==> src/rtl/lsu_pkg.sv <==
// Shared types and constants for the load/store unit: FSM states, byte-enable
// encodings and the access-legality check.
package lsu_pkg;

    typedef enum logic [1:0] {
        IDLE = 2'd0,
        REQ  = 2'd1,
        WAIT = 2'd2
    } lsu_state_e;

    localparam logic [3:0] BE_BYTE = 4'b0001;
    localparam logic [3:0] BE_HALF = 4'b0011;
    localparam logic [3:0] BE_WORD = 4'b1111;

    // Legal = known size and naturally aligned for that size.
    function automatic logic access_legal(input logic [3:0] be, input logic [1:0] off);
        logic ok;
        case (be)
            BE_BYTE: ok = 1'b1;
            BE_HALF: ok = ~off[0];
            BE_WORD: ok = (off == 2'b00);
            default: ok = 1'b0;
        endcase
        return ok;
    endfunction

endpackage

==> src/rtl/lsu_if.sv <==
// Data-memory port of the load/store unit: req/gnt request phase plus rvalid response.
interface lsu_dmem_if #(
    parameter int ADDR_WIDTH = 32,
    parameter int DATA_WIDTH = 32
);
    logic                    req;
    logic                    we;
    logic [ADDR_WIDTH-1:0]   addr;
    logic [DATA_WIDTH/8-1:0] be;
    logic [DATA_WIDTH-1:0]   wdata;
    logic                    gnt;
    logic                    rvalid;
    logic [DATA_WIDTH-1:0]   rdata;

    modport master (output req, we, addr, be, wdata, input gnt, rvalid, rdata);
    modport slave  (input req, we, addr, be, wdata, output gnt, rvalid, rdata);
endinterface

==> src/rtl/load_extend.sv <==
// Picks the addressed byte/half out of a returned word and sign- or zero-extends it.
module load_extend
    import lsu_pkg::*;
(
    input  logic [31:0] rdata_i,
    input  logic [1:0]  offset_i,
    input  logic [3:0]  be_i,
    input  logic        signed_i,
    output logic [31:0] data_o
);
    logic [31:0] shifted;

    assign shifted = rdata_i >> {offset_i, 3'b000};

    // Mask to the access size and fill the upper bits.
    always_comb begin
        data_o = shifted;
        case (be_i)
            BE_BYTE: data_o = {{24{signed_i & shifted[7]}}, shifted[7:0]};
            BE_HALF: data_o = {{16{signed_i & shifted[15]}}, shifted[15:0]};
            BE_WORD: data_o = shifted;
            default: data_o = shifted;
        endcase
    end
endmodule

==> src/rtl/load_store_unit.sv <==
// Memory-stage load/store unit: one aligned, lane-shifted access at a time on a
// req/gnt/rvalid port, with extended load return and pipeline stall.
module load_store_unit
    import lsu_pkg::*;
#(
    parameter int ADDR_WIDTH   = 32,
    parameter int DATA_WIDTH   = 32,
    parameter int WAIT_TIMEOUT = 255
) (
    input  logic                  clk,
    input  logic                  rst_n,
    input  logic                  req_valid_i,
    output logic                  req_ready_o,
    input  logic                  mem_wr_en_i,
    input  logic [3:0]            byte_en_i,
    input  logic                  signed_i,
    input  logic [ADDR_WIDTH-1:0] addr_i,
    input  logic [DATA_WIDTH-1:0] wdata_i,
    input  logic [4:0]            rd_addr_i,
    output logic                  stall_o,
    output logic                  rdata_valid_o,
    output logic [DATA_WIDTH-1:0] rdata_o,
    output logic [4:0]            rd_addr_o,
    output logic                  err_o,
    lsu_dmem_if.master            dmem
);
    localparam int CNT_W = (WAIT_TIMEOUT > 1) ? $clog2(WAIT_TIMEOUT + 1) : 1;
    localparam logic [CNT_W-1:0] CNT_LAST = CNT_W'(WAIT_TIMEOUT - 1);

    lsu_state_e            state_q, state_d;
    logic [ADDR_WIDTH-1:0] addr_q, addr_d;
    logic [3:0]            be_q, be_d, size_q, size_d;
    logic [DATA_WIDTH-1:0] wdata_q, wdata_d;
    logic                  we_q, we_d, signed_q, signed_d;
    logic [1:0]            off_q, off_d;
    logic [4:0]            rd_pend_q, rd_pend_d, rd_addr_q, rd_addr_d;
    logic [CNT_W-1:0]      cnt_q, cnt_d;
    logic [DATA_WIDTH-1:0] rdata_q, rdata_d;
    logic                  rvalid_q, rvalid_d, err_q, err_d;
    logic [31:0]           ext_data;

    load_extend u_load_extend (
        .rdata_i  (dmem.rdata),
        .offset_i (off_q),
        .be_i     (size_q),
        .signed_i (signed_q),
        .data_o   (ext_data)
    );

    // Next-state and capture logic for the access FSM.
    always_comb begin
        state_d   = state_q;
        addr_d    = addr_q;
        be_d      = be_q;
        size_d    = size_q;
        wdata_d   = wdata_q;
        we_d      = we_q;
        signed_d  = signed_q;
        off_d     = off_q;
        rd_pend_d = rd_pend_q;
        rd_addr_d = rd_addr_q;
        cnt_d     = cnt_q;
        rdata_d   = rdata_q;
        rvalid_d  = 1'b0;
        err_d     = 1'b0;
        case (state_q)
            IDLE: begin
                if (req_valid_i) begin
                    if (!access_legal(byte_en_i, addr_i[1:0])) begin
                        err_d = 1'b1;
                    end else begin
                        addr_d    = {addr_i[ADDR_WIDTH-1:2], 2'b00};
                        be_d      = byte_en_i << addr_i[1:0];
                        size_d    = byte_en_i;
                        wdata_d   = wdata_i << {addr_i[1:0], 3'b000};
                        we_d      = mem_wr_en_i;
                        signed_d  = signed_i;
                        off_d     = addr_i[1:0];
                        rd_pend_d = rd_addr_i;
                        state_d   = REQ;
                    end
                end else begin
                    state_d = IDLE;
                end
            end
            REQ: begin
                if (dmem.gnt) begin
                    if (we_q) begin
                        state_d = IDLE;
                    end else begin
                        state_d = WAIT;
                        cnt_d   = '0;
                    end
                end else begin
                    state_d = REQ;
                end
            end
            WAIT: begin
                // A response arriving on the timeout cycle still completes the load.
                if (dmem.rvalid) begin
                    rdata_d   = ext_data;
                    rd_addr_d = rd_pend_q;
                    rvalid_d  = 1'b1;
                    state_d   = IDLE;
                end else if ((WAIT_TIMEOUT != 0) && (cnt_q == CNT_LAST)) begin
                    err_d   = 1'b1;
                    state_d = IDLE;
                end else begin
                    cnt_d = cnt_q + CNT_W'(1);
                end
            end
            default: state_d = IDLE;
        endcase
    end

    // State and data registers.
    always_ff @(posedge clk or negedge rst_n) begin
        if (!rst_n) begin
            state_q   <= IDLE;
            addr_q    <= '0;
            be_q      <= 4'b0000;
            size_q    <= 4'b0000;
            wdata_q   <= '0;
            we_q      <= 1'b0;
            signed_q  <= 1'b0;
            off_q     <= 2'b00;
            rd_pend_q <= 5'd0;
            rd_addr_q <= 5'd0;
            cnt_q     <= '0;
            rdata_q   <= '0;
            rvalid_q  <= 1'b0;
            err_q     <= 1'b0;
        end else begin
            state_q   <= state_d;
            addr_q    <= addr_d;
            be_q      <= be_d;
            size_q    <= size_d;
            wdata_q   <= wdata_d;
            we_q      <= we_d;
            signed_q  <= signed_d;
            off_q     <= off_d;
            rd_pend_q <= rd_pend_d;
            rd_addr_q <= rd_addr_d;
            cnt_q     <= cnt_d;
            rdata_q   <= rdata_d;
            rvalid_q  <= rvalid_d;
            err_q     <= err_d;
        end
    end

    assign req_ready_o   = (state_q == IDLE);
    assign stall_o       = (state_q != IDLE);
    assign rdata_valid_o = rvalid_q;
    assign rdata_o       = rdata_q;
    assign rd_addr_o     = rd_addr_q;
    assign err_o         = err_q;
    assign dmem.req      = (state_q == REQ);
    assign dmem.we       = we_q;
    assign dmem.addr     = addr_q;
    assign dmem.be       = be_q;
    assign dmem.wdata    = wdata_q;
endmodule

==> src/flat_wrapper.sv <==
// flat-port wrapper written by rule: the top's interface ports become plain ports
module load_store_unit_flat import lsu_pkg::*;
#(
    parameter int ADDR_WIDTH   = 32,
    parameter int DATA_WIDTH   = 32,
    parameter int WAIT_TIMEOUT = 255
)
  (clk, rst_n, req_valid_i, req_ready_o, mem_wr_en_i, byte_en_i, signed_i, addr_i, wdata_i, rd_addr_i, stall_o, rdata_valid_o, rdata_o, rd_addr_o, err_o, dmem_req, dmem_we, dmem_addr, dmem_be, dmem_wdata, dmem_gnt, dmem_rvalid, dmem_rdata);
  lsu_dmem_if #(.ADDR_WIDTH(ADDR_WIDTH), .DATA_WIDTH(DATA_WIDTH)) dmem_i ();
  input  logic clk;
  input  logic rst_n;
  input  logic req_valid_i;
  output logic req_ready_o;
  input  logic mem_wr_en_i;
  input  logic [3:0] byte_en_i;
  input  logic signed_i;
  input  logic [ADDR_WIDTH-1:0] addr_i;
  input  logic [DATA_WIDTH-1:0] wdata_i;
  input  logic [4:0] rd_addr_i;
  output logic stall_o;
  output logic rdata_valid_o;
  output logic [DATA_WIDTH-1:0] rdata_o;
  output logic [4:0] rd_addr_o;
  output logic err_o;
  output wire logic [$bits(dmem_i.req)-1:0] dmem_req;
  output wire logic [$bits(dmem_i.we)-1:0] dmem_we;
  output wire logic [$bits(dmem_i.addr)-1:0] dmem_addr;
  output wire logic [$bits(dmem_i.be)-1:0] dmem_be;
  output wire logic [$bits(dmem_i.wdata)-1:0] dmem_wdata;
  input wire logic [$bits(dmem_i.gnt)-1:0] dmem_gnt;
  input wire logic [$bits(dmem_i.rvalid)-1:0] dmem_rvalid;
  input wire logic [$bits(dmem_i.rdata)-1:0] dmem_rdata;
  assign dmem_req = dmem_i.req;
  assign dmem_we = dmem_i.we;
  assign dmem_addr = dmem_i.addr;
  assign dmem_be = dmem_i.be;
  assign dmem_wdata = dmem_i.wdata;
  assign dmem_i.gnt = dmem_gnt;
  assign dmem_i.rvalid = dmem_rvalid;
  assign dmem_i.rdata = dmem_rdata;
  load_store_unit #(.ADDR_WIDTH(ADDR_WIDTH), .DATA_WIDTH(DATA_WIDTH), .WAIT_TIMEOUT(WAIT_TIMEOUT)) u_core (.clk(clk), .rst_n(rst_n), .req_valid_i(req_valid_i), .req_ready_o(req_ready_o), .mem_wr_en_i(mem_wr_en_i), .byte_en_i(byte_en_i), .signed_i(signed_i), .addr_i(addr_i), .wdata_i(wdata_i), .rd_addr_i(rd_addr_i), .stall_o(stall_o), .rdata_valid_o(rdata_valid_o), .rdata_o(rdata_o), .rd_addr_o(rd_addr_o), .err_o(err_o), .dmem(dmem_i));
endmodule
==> config.mk <==
export PLATFORM = asap7
export DESIGN_NAME = load_store_unit_flat
export DESIGN_NICKNAME = d
export VERILOG_FILES = /design/src/rtl/lsu_pkg.sv /design/src/rtl/lsu_if.sv /design/src/rtl/load_extend.sv /design/src/rtl/load_store_unit.sv /design/src/flat_wrapper.sv
export SDC_FILE = /design/constraint.sdc
export NUM_CORES = 1
export LEC_CHECK = 0
export BUFFER_PORTS_ARGS = -buffer_cell BUFx2_ASAP7_75t_R
export CAP_MARGIN = 20
export CORE_MARGIN = 1
export CORE_UTILIZATION = 53
export CORNER = BC
export DETAILED_ROUTE_END_ITERATION = 6
export GPL_TIMING_DRIVEN = 0
export PLACE_DENSITY = 0.93
export SETUP_SLACK_MARGIN = 30.0
export SKIP_CTS_REPAIR_TIMING = 1
export SYNTH_ARGS = -nofsm -noshare
export SYNTH_HDL_FRONTEND = slang
export SYNTH_SLANG_ARGS = --single-unit
==> constraint.sdc <==
# times in ps, capacitances in fF
create_clock -name clk -period 280 [get_ports clk]
set_clock_uncertainty 20 [all_clocks]
set_input_delay 42 -clock clk [delete_from_list [all_inputs] [get_ports clk]]
set_output_delay 42 -clock clk [all_outputs]
set_load 1 [all_outputs]
* After elaboration in Yosys (flattened, before gate mapping)
Index checks and enable logic that the tools add are counted.
Cells by class: $add $sub $neg 1, reductions and logical operators 8, muxes and demuxes 23, shift operators 3, equality and inequality tests 14, bitwise operators 3
Operators with widths (number):
- 32-bit one-hot mux with 2 select lines | 1
- 8-bit 2-to-1 mux | 4
- 32-bit by 5-bit left shift with 32-bit output | 1
- 32-bit by 5-bit >> shifter with 32-bit output | 1
- 8-bit one-hot mux with 2 select lines | 1
- 2-bit 2-to-1 mux | 6
- 8-bit by 1-bit adder with 8-bit output (second input constant) | 1
- 4-bit by 1-bit == test with 1-bit output (second input constant) | 2
- 4-bit by 2-bit == test with 1-bit output (second input constant) | 2
- 8-bit == test (second input constant) | 1
- 1-bit 2-to-1 mux | 8
- 2-bit != test (second input constant) | 3
- 3-bit by 2-bit != test with 1-bit output (second input constant) | 2
- 2-bit one-hot mux with 3 select lines | 1
- 5-bit AND reduction | 1
- 4-bit == test (second input constant) | 1
- 2-bit zero test | 2
- 2-bit AND reduction | 2
- 2-bit nonzero test | 2
- 4-bit by 2-bit left shift with 4-bit output | 1
- 1-bit one-hot mux with 3 select lines | 1
- 3-bit AND reduction | 1
- 1-bit bitwise AND | 2
- 2-bit by 1-bit == test with 1-bit output (second input constant) | 1
- 4 further kinds | 4
Word-level totals: output and inout port bits 111, input port bits 112, word-level logic and storage cells 66, register bits after elaboration 128

* Depth between registers and ports, before layout
Gate-level depths: netlist of the first run.
word-level depth 7, gate-level depth with buffers 8, depth with buffers taken out 5

* Cells and area by module
A second synthesis of the first run with hierarchy kept.
Second synthesis, totals: cell total of the unflattened synthesis 743, area total of the unflattened synthesis 101.316 µm²
Modules (own cells, without submodules):
- load_store_unit | seq. area each 48.522 µm², cells an instance 619, area each 88.778 µm², instances 1
- load_extend | seq. area each 0.000 µm², cells an instance 124, area each 12.539 µm², instances 1

* Worst setup path after synthesis of the first run
Ideal clock, no wire load.
kind flip-flop to flip-flop, start register u_core.state_q[0], end register u_core.rdata_q[16], in the netlist u_core.rdata_o[16], path buffers 3, slack 60.0 ps, cell stages (with the launch flop) 8, required time 245.3 ps, clock period less this slack 220.0 ps, arrival time 185.4 ps, library setup time 14.7 ps, cell sequence DFFASRHQNx1 INVx2 OR3x1 BUFx3 INVx1 BUFx2 BUFx2 OA22x2
On the way: longest elaborated chain between the ends 2
Ends and longest elaborated chain:
- start: declaration | RTL line load_store_unit.sv:30 | lsu_state_e state_q, state_d;
- start signal: assignment | RTL line load_store_unit.sv:134 | state_q <= state_d;
- 2-bit == test | RTL line load_store_unit.sv:66 | case (state_q)
- 2-bit AND reduction (no source line)
- end signal: assignment | RTL line load_store_unit.sv:145 | rdata_q <= rdata_d;
- end: declaration | RTL line load_store_unit.sv:38 | logic [DATA_WIDTH-1:0] rdata_q, rdata_d;
No other way between the ends. A chain may end at the register's enable or synchronous reset.

* Final worst setup path of the first run
start register u_core.state_q[1], end register u_core.rdata_q[20], in the netlist u_core.rdata_o[20]
The elaborated chain is that of the path after synthesis.

==> impl_metrics.toml, run 1 <==
[status]
outcome = "completed"

[die]
start_util_pct = 54.41
pin_count = 223
rows = 49
core_sq_um = 177.9
dieArea_sq_um = 240.7
die_h_um = 15.51
die_w_um = 15.51

[logic_synthesis]
yosys_warnings = 1
synthTopCellsByArea = "DFFASRHQNx1 50%, AO21x1 9.9%, AND2x2 9.0%"
synth_cell_types = 37
postSynthCellCount = 684
avgSynthCellArea_sq_um = 0.1415
async_flop_share_pct = 100.0
synth_top_area_share_pct = 50.14
ys_ff_latch = 128
yosysSeqAreaShare_pct = 50.14
syn_area_sq_um = 96.78
yosys.area.top_type = "DFFASRHQNx1"
ys.flop_type = "DFFASRHQNx1"

[global_route]
grt_pass1_vias = 7335
grt_pass1_wl_um = 3655
gr-usage-all-layers_pct = 11.93
grt_overflow = 0
grt_max_degree = 56

[drt]
avgRoutedWirePerCell_um = 2.129
drt_iter0_markers = 219
vias = 8755
first_pass_iters = 4
ant_nets = 0
drc = 0
routed_wl_um = 2802
viasPerCell = 6.653

[clocking]
cts_tree = "done"
root_buffer = "BUFx4"
htreeDepth = 4
cts.sinks = 128
cts_buffers = 17
clock_latency_ps = 61
clk_pin_slew_worst_paths_ps = 14
clk_path_buf_depth = 2

[cells_and_area]
diodes = 0
drive_gt1_share_pct = 53.12
syn2layout_area_growth_pct = 43.09
fin_cells = 1316
fillers = 768
nets = 1317

[setup_path]
rrSetupSlack_ps = 36
crit_arrival_ps = 270
reg2regPathDepth = 6
start_kind = "flop"
crit_fanout = 10
crit_end = "u_core.rdata_o[20]$_DFFE_PN0P_"
r2r_end = "u_core.rdata_o[20]$_DFFE_PN0P_"
timing.rr.start = "u_core.state_q[1]$_DFFE_PN0P_"
crit_type = "flop to flop"
cp.required_ps = 306
worst_setup_path_end_kind = "flop"
startpoint = "u_core.state_q[1]$_DFFE_PN0P_"

[placement]
dp.cells = 1131
port_buffers = 219
post-place-ws_ps = 35.17
place.gp.congestion = 0.6021
hpwlAfterDp_um = 1864

[power_and_ir_drop]
pwr_density_cell_nw_per_um2 = 20580
ir_worst_vdd_uv = 6856
p_leak_nw = 70.53

[sta]
hold_violations = 0
max_freq_mhz = 4100
post-route-period-util_pct = 87.10
relSlewSlack_pct = 60.65
final.min_clock_period_ps = 243.9
drv_slew = 0
setup_slack_ps = 36.11
tns_ps = 0
setup_viol_count_final = 0
worst_pin_slew_ps = 125.9
grt_setup_unrepaired = "no"
holdWs_ps = 1.059

[worst_hold_path]
hold_path.class = "input port to flop"

[job]
cap_viol_max_count = 0
==> layer usage <==
| layer | vias up | routed length [um] | global-route usage (%) |
|---|---|---|---|
| M7 | - | 6 | 0 |
| M2 | 4543 | 772 | 24.69 |
| M1 | 3153 | - | - |
| M3 | 874 | 1450 | 24.08 |
| M4 | 179 | 378 | 4.562 |
| M6 | 2 | 0 | 0 |
| M5 | 4 | 193 | 5.364 |
==> cells by family after synthesis <==
family / Yosys count / share of synthesized area, %
DFF: 128 / 50.14
other: 2 / 0.09039
xor gates and xnor gates: 3 / 0.4971
AOI/OAI and AO/OA: 221 / 24.60
and+or+nand+nor: 168 / 15.61
buffers and inverters: 162 / 9.069
==> where the power goes <==
part | switching (W) | internal, W | leakage (nW)
Clock | 0.000312 | 0.000454 | 4.79
Sequential | 0.0000973 | 0.000924 | 14.6
Combinational | 0.000485 | 0.000576 | 51.2
==> worst min-delay path by stage <==
| stage | endpoint | from | slack [ps] | cells past startpoint |
|---|---|---|---|---|
| 4_1_cts | u_core.rd_addr_o[0]$_DFFE_PN0P_ | rst_n | -29 | 1 |
| 2_1_floorplan | u_core.cnt_q[0]$_DFFE_PN0P_ | rst_n | 5 | 0 |
| 3_3_place_gp | u_core.size_q[0]$_DFFE_PN0P_ | u_core.size_q[0]$_DFFE_PN0P_ | 18 | 1 |
| 5_1_grt | u_core.dmem.wdata[10]$_DFFE_PN0P_ | wdata_i[10] | -0.4 | 5 |
| 6_report | u_core.dmem.wdata[12]$_DFFE_PN0P_ | wdata_i[12] | 1 | 5 |
| 3_5_place_dp | u_core.size_q[0]$_DFFE_PN0P_ | u_core.size_q[0]$_DFFE_PN0P_ | 18 | 1 |
==> flip-flops by register name, indices dropped and copies added (netlist names) <==
register	count
u_core.rd_pend_q	5
u_core.dmem.addr	30
u_core.dmem.be	4
u_core.cnt_q	8
u_core.state_q	2
u_core.rd_addr_o	5
u_core.signed_q	1
u_core.size_q	4
u_core.dmem.we	1
u_core.err_o	1
u_core.off_q	2
u_core.rdata_valid_o	1
u_core.rdata_o	32
u_core.dmem.wdata	32
==> Yosys cell counts, types with 3 or more instances <==
library cell / number
AND2x2: 100
AND3x1: 18
AO21x1: 110
AO221x1: 8
AO22x1: 8
AO22x2: 8
AOI21x1: 8
BUFx2: 27
BUFx3: 7
BUFx4f: 3
BUFx6f: 3
DFFASRHQNx1: 128
INVx1: 118
INVx2: 3
NAND2x1: 12
NOR2x1: 8
OA211x2: 18
OA21x2: 27
OA22x2: 16
OAI21x1: 3
OAI22x1: 9
OR2x2: 17
OR3x1: 4
OR4x1: 4
XOR2x2: 3
==> area by class of cell <==
cell class | instances | area (sq um) | area share (%)
clock buffer | 22 | 4.359 | 3.148
inverter | 122 | 5.409 | 3.906
tie | 130 | 5.686 | 4.106
multi-input combinational | 392 | 39.40 | 28.45
clock inverter | 10 | 1.094 | 0.7896
tap | 98 | 2.858 | 2.064
timing repair buffer | 374 | 27.79 | 20.07
buffer | 40 | 3.368 | 2.432
sequential | 128 | 48.52 | 35.04
==> worst max-delay path, stage by stage, from the launching register on <==
cell	delay (ps)
DFFASRHQNx1	56
OR3x1	26
BUFx3	20
INVx1	19
BUFx2	30
BUFx2	30
OA22x2	21
==> stage by stage <==
| stage | utilization [%] | cell area [sq um] | total power, W |
|---|---|---|---|
| after detailed placement | 68.50 | 121.9 | 0.002017 |
| after CTS | 71.57 | 127.3 | 0.002772 |
| after global routing | 77.85 | 138.5 | 0.002925 |
| after global placement | 68.13 | 121.2 | 0.001997 |
| final | 77.85 | 138.5 | 0.002850 |
| after floorplan | - | 102.4 | 0.001653 |
==> cells in the final DEF (no fill, tap or decap), drive strengths merged <==
| cell | netlist | final |
|---|---|---|
| AND2 | 100 | 100 |
| AND3 | 18 | 18 |
| AND4 | 1 | 1 |
| AND5 | 2 | 2 |
| AO21 | 112 | 112 |
| AO211 | 2 | 2 |
| AO22 | 16 | 16 |
| AO221 | 8 | 8 |
| AO31 | 1 | 1 |
| AO32 | 1 | 1 |
| AOI21 | 8 | 8 |
| BUF | 40 | 436 |
| CKINVDC | 0 | 1 |
| DFFASRHQN | 128 | 128 |
| INV | 122 | 131 |
| NAND2 | 13 | 13 |
| NOR2 | 8 | 8 |
| OA21 | 27 | 27 |
| OA211 | 18 | 18 |
| OA22 | 16 | 16 |
| OAI21 | 3 | 3 |
| OAI22 | 9 | 9 |
| OR2 | 17 | 17 |
| OR3 | 4 | 4 |
| OR4 | 4 | 4 |
| OR5 | 1 | 1 |
| TIEHI | 1 | 128 |
| TIELO | 1 | 2 |
| XOR2 | 3 | 3 |
(Power assumes the default switching activity.)
==> run 2, diff against run 1 <==
--- a/config.mk
+++ b/config.mk
@@ -5,7 +5,8 @@
 export SDC_FILE = /design/constraint.sdc
 export NUM_CORES = 1
 export LEC_CHECK = 0
-export BUFFER_PORTS_ARGS = -buffer_cell BUFx2_ASAP7_75t_R
+export ABC_CLOCK_PERIOD_IN_PS = 280
+export BUFFER_PORTS_ARGS = -buffer_cell BUFx3_ASAP7_75t_R
 export CAP_MARGIN = 20
 export CORE_MARGIN = 1
 export CORE_UTILIZATION = 53
==> constraint.sdc (replaced) <==
# times in ps, capacitances in fF
create_clock -name clk -period 280 [get_ports clk]
set_clock_uncertainty 20 [all_clocks]
set_input_delay 42 -clock clk [delete_from_list [all_inputs] [get_ports clk]]
set_output_delay 42 -clock clk [all_outputs]
set_load 2 [all_outputs]
==> run 2 against run 1 <==
  * Wire length is 4.2% higher
  * Clock power is 4.7% lower
  * Worst hold slack improved by 0.60 ps
  * Via count is 1.7% higher
==> impl_metrics.toml, run 2 (synthesis gave the netlist of run 1 again) <==
[clocking]
clk_path_buf_depth = 2
clock_latency_ps = 62
cts.sinks = 128
cts_buffers = 17
root_buffer = "BUFx4"
htreeDepth = 4
clk_pin_slew_worst_paths_ps = 13
cts_tree = "done"

[drt]
vias = 8908
drc = 0
avgRoutedWirePerCell_um = 2.198
drt_iter0_markers = 264
routed_wl_um = 2921
ant_nets = 0
viasPerCell = 6.703
first_pass_iters = 4

[sta]
grt_setup_unrepaired = "no"
post-route-period-util_pct = 87.90
worst_pin_slew_ps = 107.1
setup_slack_ps = 33.89
max_freq_mhz = 4063
hold_violations = 0
relSlewSlack_pct = 66.53
setup_viol_count_final = 0
drv_slew = 0
final.min_clock_period_ps = 246.1
tns_ps = 0

[cells_and_area]
drive_gt1_share_pct = 53.61
fillers = 725
diodes = 0
layout_common_cells = "227 x BUFx3, 192 x BUFx2, 128 x DFFASRHQNx1, 128 x TIEHIx1, 118 x INVx1"
nets = 1330
layout_commonest_cell = "BUFx3"
syn2layout_area_growth_pct = 47.05
design_area_sq_um = 142.3

[job]
cap_viol_max_count = 0

[power_and_ir_drop]
ir_worst_vdd_uv = 7923
p_leak_nw = 75.66
total_power_w = 0.002996
pwr_density_cell_nw_per_um2 = 21060

[die]
start_util_pct = 54.41
core_sq_um = 177.9
die_h_um = 15.51
rows = 49
pin_count = 223
dieArea_sq_um = 240.7
die_w_um = 15.51

[global_route]
grt_overflow = 0
grt_max_degree = 54
gr-usage-all-layers_pct = 12.00
grt_pass1_vias = 7237
grt_pass1_wl_um = 3675

[status]
outcome = "completed"

[setup_path]
crit_arrival_ps = 272
cp.required_ps = 306
r2r_end = "u_core.rdata_o[22]$_DFFE_PN0P_"
crit_fanout = 10
rrSetupSlack_ps = 34
start_kind = "flop"
timing.rr.start = "u_core.state_q[1]$_DFFE_PN0P_"
reg2regPathDepth = 6
crit_type = "flop to flop"
worst_setup_path_end_kind = "flop"

[placement]
post-place-ws_ps = 37.63
port_buffers = 219
place.gp.congestion = 0.5882
hpwlAfterDp_um = 1856
placedInstanceArea_sq_um = 125.0

[worst_hold_path]
hold_path.class = "input port to async pin"
## run 2: cell type report
type / instances / area, sq um / share of cell area [%]
Buffer: 40 / 3.368 / 2.367
Timing Repair Buffer: 387 / 31.92 / 22.43
Clock buffer: 19 / 3.718 / 2.612
Inverter: 122 / 5.409 / 3.801
Tie cell: 130 / 5.686 / 3.996
Multi-Input combinational cell: 392 / 39.40 / 27.68
Clock inverter: 13 / 1.443 / 1.014
Sequential cell: 128 / 48.52 / 34.09
Tap cell: 98 / 2.858 / 2.008
## run 2: worst max-delay path by stage
stage,to,startpoint,slack (ps),cells past startpoint
floorplan,u_core.rdata_o[16]$_DFFE_PN0P_,u_core.state_q[0]$_DFFE_PN0P_,60,7
global placement,u_core.dmem.wdata[1]$_DFFE_PN0P_,addr_i[0],39,8
detailed placement,u_core.dmem.wdata[0]$_DFFE_PN0P_,addr_i[0],38,8
CTS,u_core.rdata_o[22]$_DFFE_PN0P_,u_core.state_q[0]$_DFFE_PN0P_,35,7
global route,u_core.rdata_o[22]$_DFFE_PN0P_,u_core.state_q[1]$_DFFE_PN0P_,32,6
finish,u_core.rdata_o[22]$_DFFE_PN0P_,u_core.state_q[1]$_DFFE_PN0P_,34,6
## run 2: critical path, cell delays in order (launching register included)
cell and delay [ps]:
DFFASRHQNx1 56, OR3x1 26, BUFx3 20, INVx1 19
BUFx2 31, BUFx2 30, OA22x2 21
## run 2: metrics by stage
| step | util [%] | hold WS, ps | std cells |
|---|---|---|---|
| after detailed placement | 70.29 | 17.79 | 1131 |
| after floorplan | - | 5.097 | 812 |
| final | 80.00 | 1.655 | 1329 |
| after global routing | 80.00 | -0.03816 | 1329 |
| after CTS | 73.19 | -32.50 | 1163 |
| after global placement | 69.93 | 17.53 | 1129 |
## run 2: metal layers
| layer | GRT usage, % | vias up | wire, um |
|---|---|---|---|
| M5 | 5.601 | 4 | 207 |
| M6 | 0 | 0 | 1 |
| M7 | 0 | - | 0 |
| M3 | 23.53 | 909 | 1508 |
| M2 | 25.08 | 4627 | 790 |
| M4 | 5.032 | 189 | 413 |
| M1 | - | 3179 | - |
## run 2: power by group
| group | internal [W] | total, W | switching, W |
|---|---|---|---|
| clock | 0.000400 | 0.000731 | 0.000331 |
| sequential | 0.000924 | 0.00102 | 0.0000966 |
| combinational | 0.000669 | 0.00124 | 0.000576 |
| total | 0.00199 | 0.00300 | 0.00100 |
